## src/rtl/coeff_bank_streamer.sv

```systemverilog
// coeff_bank_streamer
// Holds N_SEG-1 programmable count thresholds and an N_SEG x N_COEF coefficient
// bank. Each accepted ADC count selects a segment; that segment's coefficients
// are then streamed one per beat over a valid/ready interface.

module coeff_bank_streamer #(
   parameter int CNT_W  = 21,
   parameter int COEF_W = 32,
   parameter int N_COEF = 10,
   parameter int N_SEG  = 4,
   parameter int SEG_W  = 2,
   parameter int IDX_W  = $clog2(N_COEF),
   parameter int ADDR_W = $clog2(N_SEG * N_COEF)
) (
   input  logic              clk,
   input  logic              rst_n,
   input  logic [CNT_W-1:0]  adc_count,
   input  logic              adc_valid,
   output logic              adc_ready,
   input  logic              cfg_we,
   input  logic [ADDR_W-1:0] cfg_addr,
   input  logic [COEF_W-1:0] cfg_wdata,
   input  logic              thr_we,
   input  logic [SEG_W-1:0]  thr_idx,
   input  logic [CNT_W-1:0]  thr_wdata,
   output logic              coef_valid,
   input  logic              coef_ready,
   output logic [COEF_W-1:0] coef_data,
   output logic [IDX_W-1:0]  coef_idx,
   output logic [SEG_W-1:0]  coef_seg,
   output logic              coef_last
);

   localparam int N_WORDS = N_SEG * N_COEF;
   localparam int N_THR   = N_SEG - 1;

   typedef enum logic [1:0] {
      IDLE,
      SEL,
      STREAM
   } state_t;

   state_t              state;
   state_t              state_nxt;

   logic [COEF_W-1:0]   bank [N_WORDS];
   logic [CNT_W-1:0]    thr  [N_THR];

   logic [SEG_W-1:0]    seg_sel;
   logic [SEG_W-1:0]    seg_q;
   logic                accept;
   logic                load_first;
   logic                advance;
   logic                cfg_hit;
   logic                thr_hit;
   logic [SEG_W-1:0]    rd_seg;
   logic [IDX_W-1:0]    rd_idx;
   logic [ADDR_W-1:0]   rd_addr;

   assign advance   = coef_valid && coef_ready;
   assign coef_last = coef_valid && (coef_idx == IDX_W'(N_COEF - 1));
   assign cfg_hit   = cfg_we && (int'(cfg_addr) < N_WORDS);
   assign thr_hit   = thr_we && (int'(thr_idx) < N_THR);

   // Segment select: smallest k with adc_count below thr[k], else the top segment.
   always_comb begin
      // NOTE: every signal written in always_comb gets a default first, so no path leaves it unassigned and no latch is inferred.
      seg_sel = SEG_W'(N_SEG - 1);
      for (int k = N_THR - 1; k >= 0; k--) begin
         if (adc_count < thr[k]) seg_sel = SEG_W'(k);
      end
   end

   // Bank read address: beat 0 of the latched segment, or the next beat of the current burst.
   always_comb begin
      rd_seg = coef_seg;
      rd_idx = coef_idx + IDX_W'(1);
      if (load_first) begin
         rd_seg = seg_q;
         rd_idx = '0;
      end
      rd_addr = ADDR_W'(int'(rd_seg) * N_COEF + int'(rd_idx));
   end

   // Configuration storage: coefficient bank and thresholds, writable in any state.
   always_ff @(posedge clk or negedge rst_n) begin
      if (!rst_n) begin
         // NOTE: the bank sits in flops with a full reset because it must read back as zero after reset; a RAM macro could not provide that.
         for (int i = 0; i < N_WORDS; i++) bank[i] <= '0;
         for (int k = 0; k < N_THR; k++) thr[k] <= CNT_W'((k + 1) * ((1 << (CNT_W - 2)) - 1));
      end else begin
         // NOTE: non-blocking writes here are what make a beat loaded on the same edge see the old word.
         if (cfg_hit) bank[cfg_addr] <= cfg_wdata;
         if (thr_hit) thr[thr_idx]   <= thr_wdata;
      end
   end

   // FSM state register.
   always_ff @(posedge clk or negedge rst_n) begin
      if (!rst_n) state <= IDLE;
      else        state <= state_nxt;
   end

   // FSM next-state logic.
   always_comb begin
      state_nxt = state;
      case (state)
         IDLE:    if (accept) state_nxt = SEL;
         SEL:     state_nxt = STREAM;
         STREAM:  if (advance && coef_last) state_nxt = IDLE;
         default: state_nxt = IDLE;
      endcase
   end

   // FSM outputs: ready while idle, first-beat load on the first STREAM cycle.
   always_comb begin
      adc_ready  = (state == IDLE);
      accept     = adc_valid && (state == IDLE);
      load_first = (state == STREAM) && !coef_valid;
   end

   // Beat register: loads beat 0, advances on handshake, holds while stalled.
   always_ff @(posedge clk or negedge rst_n) begin
      if (!rst_n) begin
         seg_q      <= '0;
         coef_valid <= 1'b0;
         coef_data  <= '0;
         coef_idx   <= '0;
         coef_seg   <= '0;
      end else begin
         if (accept) seg_q <= seg_sel;
         if (load_first) begin
            coef_valid <= 1'b1;
            coef_idx   <= '0;
            coef_seg   <= seg_q;
            coef_data  <= bank[rd_addr];
         end else if (advance) begin
            if (coef_last) begin
               coef_valid <= 1'b0;
            end else begin
               coef_idx  <= rd_idx;
               coef_data <= bank[rd_addr];
            end
         end
      end
   end

endmodule
```

## config.mk

```make
export PLATFORM = ihp-sg13g2
export DESIGN_NAME = coeff_bank_streamer
export DESIGN_NICKNAME = d
export VERILOG_FILES = /design/src/rtl/coeff_bank_streamer.sv
export SDC_FILE = /design/constraint.sdc
export NUM_CORES = 2
export LEC_CHECK = 0
export BUFFER_PORTS_ARGS = -buffer_cell sg13g2_buf_2
export CAP_MARGIN = 20
export CORE_ASPECT_RATIO = 1.25
export CORE_UTILIZATION = 55
export CTS_CLUSTER_DIAMETER = 40
export DETAILED_ROUTE_END_ITERATION = 8
export PLACE_DENSITY = 0.78
export SLEW_MARGIN = 5
export SYNTH_ARGS = -nofsm -noshare
export SYNTH_HDL_FRONTEND = slang
export SYNTH_SLANG_ARGS = --single-unit
export TNS_END_PERCENT = 20
```

## constraint.sdc

```tcl
create_clock -name clk -period 1.9 [get_ports clk]
set_input_delay 0.285 -clock clk [delete_from_list [all_inputs] [get_ports clk]]
set_output_delay 0.285 -clock clk [all_outputs]
set_load 0.02 [all_outputs]
```

Word-level counts from Yosys, hierarchy flattened
Cells that the tools add are included.
{"block": "classes", "n_addsub": 2, "magnitude_cmp": 10, "div_mod_pow": 0, "n_eq_ne": 6, "mul": 1, "reduce_logical": 16, "n_bitwise": 3, "shift": 0, "n_mux": 26}
{"op": "1280-bit bitwise mux", "count": 1}
{"op": "32-bit binary-select mux with 6-bit select", "count": 1}
{"op": "32-bit demux with 6-bit select", "count": 1}
{"op": "32-bit 2-to-1 mux", "count": 6}
{"op": "63-bit bitwise mux", "count": 1}
{"op": "21-bit less-than comparator", "count": 3}
{"op": "21-bit demux with 2-bit select", "count": 1}
{"op": "21-bit 2-to-1 mux", "count": 1}
{"op": "4-bit 2-to-1 mux", "count": 4}
{"op": "7-bit >= comparator (second input constant)", "count": 2}
{"op": "6-bit inverter with 7-bit output", "count": 2}
{"op": "2-bit 2-to-1 mux", "count": 5}
{"op": "1-bit logical AND", "count": 9}
{"op": "7-bit by 1-bit less-than comparator with 1-bit output (second input constant)", "count": 1}
{"op": "6-bit by 4-bit adder with 6-bit output", "count": 1}
{"op": "6-bit less-than comparator (second input constant)", "count": 1}
{"op": "2-bit case mux with 3 select lines", "count": 1}
{"op": "2-bit AND reduction", "count": 3}
{"op": "2-bit by 3-bit multiplier with 5-bit output (second input constant)", "count": 1}
{"op": "4-bit by 1-bit adder with 4-bit output (second input constant)", "count": 1}
{"op": "4-bit == test (second input constant)", "count": 1}
{"op": "1-bit 2-to-1 mux", "count": 4}
{"op": "2-bit by 1-bit inequality test with 1-bit output (second input constant)", "count": 2}
{"op": "2-bit nonzero test", "count": 2}
{"op": "other kinds (9)", "count": 9}
{"block": "totals", "romBits": 0, "regBits": 1386, "in_bits": 88, "out_inout_bits": 41, "latchBits": 0, "word_cells": 113, "mem_bits_rw": 0, "memories": 0}

Depth between registers and ports, before layout
{"block": "depth", "word_depth": 12, "ltp_mapped": 16, "mapped_depth_nobuf": 9}

Least setup slack after synthesis
OpenSTA, ideal clock, no wires.
{"block": "synth_timing", "kind": "register to register", "from": "reg coef_valid", "to": "reg coef_data[30]", "path_stages_with_launch": 14, "setup_slack_ns": 0.090, "arrival_time_ns": 1.684, "required_time_ns": 1.774, "synth_period_minus_slack_ns": 1.810, "cell_sequence": "dfrbpq_1 -> buf_4 -> inv_2 -> nand2_1 -> buf_4 -> and4_1 -> buf_4 -> a221oi_1 -> nor4_2 -> buf_4 -> buf_4 -> mux4_1 -> a22oi_1 -> nand3_1"}
{"block": "synth_via", "elab_chain_cells": 12}
{"item": "start: declaration", "line_no": "26", "rtl": "output logic coef_valid,"}
{"item": "start signal: assignment", "line_no": "126", "rtl": "coef_valid <= 1'b0;"}
{"item": "start signal: assignment", "line_no": "133", "rtl": "coef_valid <= 1'b1;"}
{"item": "start signal: assignment", "line_no": "139", "rtl": "coef_valid <= 1'b0;"}
{"item": "1-bit logical NOT", "line_no": "119", "rtl": "load_first = (state == STREAM) && !coef_valid;"}
{"item": "1-bit logical AND", "line_no": "119"}
{"item": "2-bit 2-to-1 mux", "line_no": "78", "rtl": "if (load_first) begin"}
{"item": "2-bit by 3-bit multiplier with 5-bit output", "line_no": "82", "rtl": "rd_addr = ADDR_W'(int'(rd_seg) * N_COEF + int'(rd_idx));"}
{"item": "6-bit by 4-bit adder with 6-bit output", "line_no": "82"}
{"item": "6-bit inverter with 7-bit output (implied by the code)", "line_no": "136, 142"}
{"item": "32-bit binary-select mux with 6-bit select", "line_no": "136, 142"}
{"item": "32-bit 2-to-1 mux (implied by the code) (2 in series)", "line_no": "136, 142"}
{"item": "32-bit 2-to-1 mux", "line_no": "138", "rtl": "if (coef_last) begin"}
{"item": "32-bit 2-to-1 mux", "line_no": "137", "rtl": "end else if (advance) begin"}
{"item": "32-bit 2-to-1 mux", "line_no": "132", "rtl": "if (load_first) begin"}
{"item": "end signal: assignment", "line_no": "136", "rtl": "coef_data <= bank[rd_addr];"}
{"item": "end signal: assignment", "line_no": "142", "rtl": "coef_data <= bank[rd_addr];"}
{"item": "end: declaration", "line_no": "28", "rtl": "output logic [COEF_W-1:0] coef_data,"}
Parallel ways exist; a longest one is shown, timed or not. The select of a mux whose other input is x is not followed.
A chain may end at the register's enable or synchronous reset.

Final worst setup path
{"block": "layout_timing", "from": "reg state[0]", "to": "reg coef_data[11]"}
{"block": "layout_via", "elab_chain_cells": 12}
{"item": "start: declaration", "line_no": "43", "rtl": "state_t state;"}
{"item": "start signal: assignment", "line_no": "101", "rtl": "else state <= state_nxt;"}
{"item": "2-bit == test (*)", "line_no": "119"}
{"item": "1-bit logical AND (*)", "line_no": "119"}
{"item": "2-bit 2-to-1 mux", "line_no": "78"}
{"item": "2-bit by 3-bit multiplier with 5-bit output", "line_no": "82"}
{"item": "6-bit by 4-bit adder with 6-bit output", "line_no": "82"}
{"item": "6-bit inverter with 7-bit output (implied by the code)", "line_no": "136, 142"}
{"item": "32-bit binary-select mux with 6-bit select", "line_no": "136, 142"}
{"item": "32-bit 2-to-1 mux (implied by the code) (2 in series)", "line_no": "136, 142"}
{"item": "32-bit 2-to-1 mux", "line_no": "138"}
{"item": "32-bit 2-to-1 mux", "line_no": "137"}
{"item": "32-bit 2-to-1 mux", "line_no": "132"}
Mark *: on every way between the ends. The rest lies on a longest branch, timed or not. The select of a mux whose other input is x is not followed.

==> impl_metrics.env <==
export IMPL_outcome="finished with violations"
export IMPL_violations="fanout limit, setup timing"
export IMPL_comb_power_share=0.309
export IMPL_yosys_area_top_type="dfrbpq_1"
export IMPL_p_seq_frac=0.404
export IMPL_setup_tns_ns=-3.19
export IMPL_required_ns=2.19
export IMPL_cts_root_buf="buf_16"
export IMPL_drv_fanout=1
export IMPL_drt_drc_violations_left=0
export IMPL_hold_viol_final=0
export IMPL_synth_seq_cells=1386
export IMPL_layout_nets=5222
export IMPL_crit_fanout=6
export IMPL_rsz0062_at_grt="yes"
export IMPL_tap_cells=0
export IMPL_ys_types=35
export IMPL_io_pins=129
export IMPL_cp_end_kind="flip-flop"
export IMPL_r2r_cells=14
export IMPL_start_util=0.556
export IMPL_drv_slew=0
export IMPL_clkLatencyLatePin_ns=0.44
export IMPL_syn_inst=4223
export IMPL_wl_per_cell_um=44.4
export IMPL_clock_path_buffers=4
export IMPL_cellPowerDensity_mw_per_mm2=826
export IMPL_layout_drive_gt1_share=0.181
export IMPL_post_place_ws_ns=-0.112
export IMPL_slew_limit_headroom=0.794
export IMPL_clkPwrFrac=0.288
export IMPL_metal3_length_um=101000
export IMPL_layout_setup_ws_ns=-0.154
export IMPL_antennaDiodeCount=0
export IMPL_start_kind="flip-flop"
export IMPL_yosys_area_top_type_share=0.583
export IMPL_synth_compound_area_frac=0.0173
export IMPL_cp_buffers_inverters=6
export IMPL_switching_power_mw=24.4
export IMPL_antenna_found_initial=1
export IMPL_swShare=0.211
export IMPL_maxCapViolCount=0
export IMPL_muxShareOfSynthArea=0.331
export IMPL_r2r_start="state[0]"
export IMPL_cts_tree="built"
export IMPL_die_w_um=447
export IMPL_metal2_length_um=127000
export IMPL_r2r_end="coef_data[11]"
export IMPL_drt_iter0_drc=2382
export IMPL_syn_avg_cell_area_um2=27.6
export IMPL_die_y_um=550
export IMPL_cts_max_level=5
export IMPL_path_clk_slew_ns=0.02
export IMPL_vias_per_cell=7.46
export IMPL_synth_seq_area_share=0.583
export IMPL_design_area_mm2=0.140
export IMPL_placement_io_buffers=128
export IMPL_syn2layout_area_growth_pct=19.8
export IMPL_layout_commonest_cell="mux2_1"
export IMPL_synth_nets=4311
export IMPL_timing_fmax_ghz=0.487
export IMPL_cts_sinks=1386
export IMPL_endpoint="coef_data[11]"
export IMPL_tightest_slew_ns=0.518
export IMPL_vdd_drop_max_uv=25500
export IMPL_overflow=0
export IMPL_dieArea_mm2=0.245
export IMPL_wl_metal4_um=5790
export IMPL_cp_arrival_ns=2.34
export IMPL_rows=135
export IMPL_grt_pass1_wl_um=344000
export IMPL_crit_slowest_cell="a221oi_1"
export IMPL_postPlaceCellArea_mm2=0.123
export IMPL_worstHoldPathType="input pin to flip-flop"
export IMPL_finalSetupViolCount=32
export IMPL_period_share=1.08
export IMPL_synthSimpleGateAreaFrac=0.0261
export IMPL_crit_start="state[0]"
export IMPL_synthTopCellsByArea="dfrbpq_1 (58%), mux2_1 (22%), mux4_1 (12%), buf_1 (2.2%), a22oi_1 (0.74%)"
export IMPL_syn_cell_area_mm2=0.116
export IMPL_rrSetupSlack_ns=-0.15
export IMPL_cp_top_family="buffers and inverters"
export IMPL_fillCellCount=8176
export IMPL_grt_max_degree=17
export IMPL_hold_slack_ns=0.0966
export IMPL_skew_ns=0.0122
export IMPL_cts_buffers=265
export IMPL_layout_min_cycle_time_ns=2.05
export IMPL_critPathKind="flip-flop to flip-flop"
export IMPL_max_stage_delay_ns=0.20
export IMPL_yosysWarnings=1
export IMPL_cellLeakagePower_nw=5780
export IMPL_drtAntennaViolNets=0
export IMPL_vias=39300
export IMPL_place_hpwl_um=171000
export IMPL_coreArea_mm2=0.210
export IMPL_grt_total_usage=0.120
export IMPL_drt_pass1_iterations=5
export IMPL_synth_comb_area_leader="multiplexers"
export IMPL_gp_congestion=0.533
export IMPL_p_total_mw=115
export IMPL_wl_um=234000
export IMPL_final_cell_mix="mux2_1 (1384), dfrbpq_1 (1382), buf_1 (557)"
export IMPL_intPower_mw=91.0
export IMPL_synth_xor_area_frac=0.00287
export IMPL_path_depth=14
export IMPL_crit_chain="nand2b_2 -> buf_8 -> o21ai_1 -> nand3_1 -> buf_1 -> a221oi_1 -> nor4_2 -> buf_8 -> buf_16 -> buf_16 -> buf_2 -> mux2_1 -> a22oi_1 -> nand3_1"
export IMPL_first_global_vias=41700
logic make-up (layout without fill, tap and decap cells):
group | after synthesis | count (layout)
flops | 1386 | 1386
compound gates | 199 | 199
simple gates | 355 | 355
mux | 1736 | 1736
buf+inv | 524 | 1570
xor+xnor | 23 | 23
worst min-delay path by stage:
stage | cells after the start | to | start | slack, ns
6_report | 2 | bank[423] | cfg_wdata[7] | 0.1
5_1_grt | 2 | bank[455] | cfg_wdata[7] | 0.01
4_1_cts | 2 | bank[219] | cfg_wdata[27] | 0.003
3_5_place_dp | 2 | thr[44] | thr[44] | 0.28
3_3_place_gp | 2 | thr[44] | thr[44] | 0.27
2_1_floorplan | 2 | thr[22] | thr[22] | 0.26
final cells by class:
| class | count | area (µm²) | area share |
|---|---|---|---|
| Inverter | 17 | 107 | 0.000767 |
| Clock buffer | 312 | 13500 | 0.0969 |
| Sequential cell | 1386 | 67900 | 0.487 |
| Clock inverter | 90 | 682 | 0.00489 |
| Multi-Input combinational cell | 2313 | 44000 | 0.315 |
| Timing Repair Buffer | 1151 | 13400 | 0.0959 |
per-stage QoR:
step / cells / util
3_3_place_gp: 4802 / 0.589
4_1_cts: 5252 / 0.663
3_5_place_dp: 4802 / 0.589
2_1_floorplan: 4223 / -
5_1_grt: 5269 / 0.666
6_report: 5269 / 0.666
registers in the layout, indices dropped and copies added, names as in the netlist:
name and cells:
coef_data 32, state 2, thr 63, seg_q 2, coef_idx 4, coef_valid 1, bank 1280, coef_seg 2
power by group through the flow:
stage               Clock, mW  Combinational, mW  Sequential [mW]
global route             34.3               37.1             46.8
floorplan                   0               23.5             46.2
detailed placement          0               32.1             46.8
global placement            0               31.8             46.7
CTS                      33.1               34.6             46.5
finish                   33.2               35.6             46.5
repair_timing:
| item | in CTS | in global routing |
|---|---|---|
| endpoints found under the setup margin | 32 | 32 |
| hold buffers | 29 | 1 |
| pin swaps | 45 | 35 |
| resized for setup | 81 | 34 |
| endpoints found under the hold margin | 83 | 1 |
| setup buffers | 20 | 17 |
cells in the mapped netlist (all sizes together):
| master | number |
|---|---|
| xnor2 | 15 |
| buf | 507 |
| nand2b | 14 |
| a21oi | 17 |
| dfrbpq | 1386 |
| mux2 | 1384 |
| inv | 17 |
| nor4 | 8 |
| a22oi | 79 |
| or3 | 9 |
| nand3 | 82 |
| nor2 | 81 |
| a221oi | 9 |
| nand2 | 89 |
| and3 | 2 |
| a21o | 6 |
| and4 | 4 |
| o21ai | 88 |
| xor2 | 8 |
| nand3b | 2 |
| and2 | 12 |
| mux4 | 352 |
| nor3 | 18 |
| or2 | 8 |
| nand4 | 11 |
| nor2b | 15 |
per-layer routing:
metal,vias to the layer above,GRT usage,part of all wire
Metal1,19000,-,-
Metal2,19400,0.302,0.54
Metal3,840,0.187,0.43
Metal4,21,0.00216,0.025
Metal5,-,0,0.0010
Power figures use the tool's default switching activity.
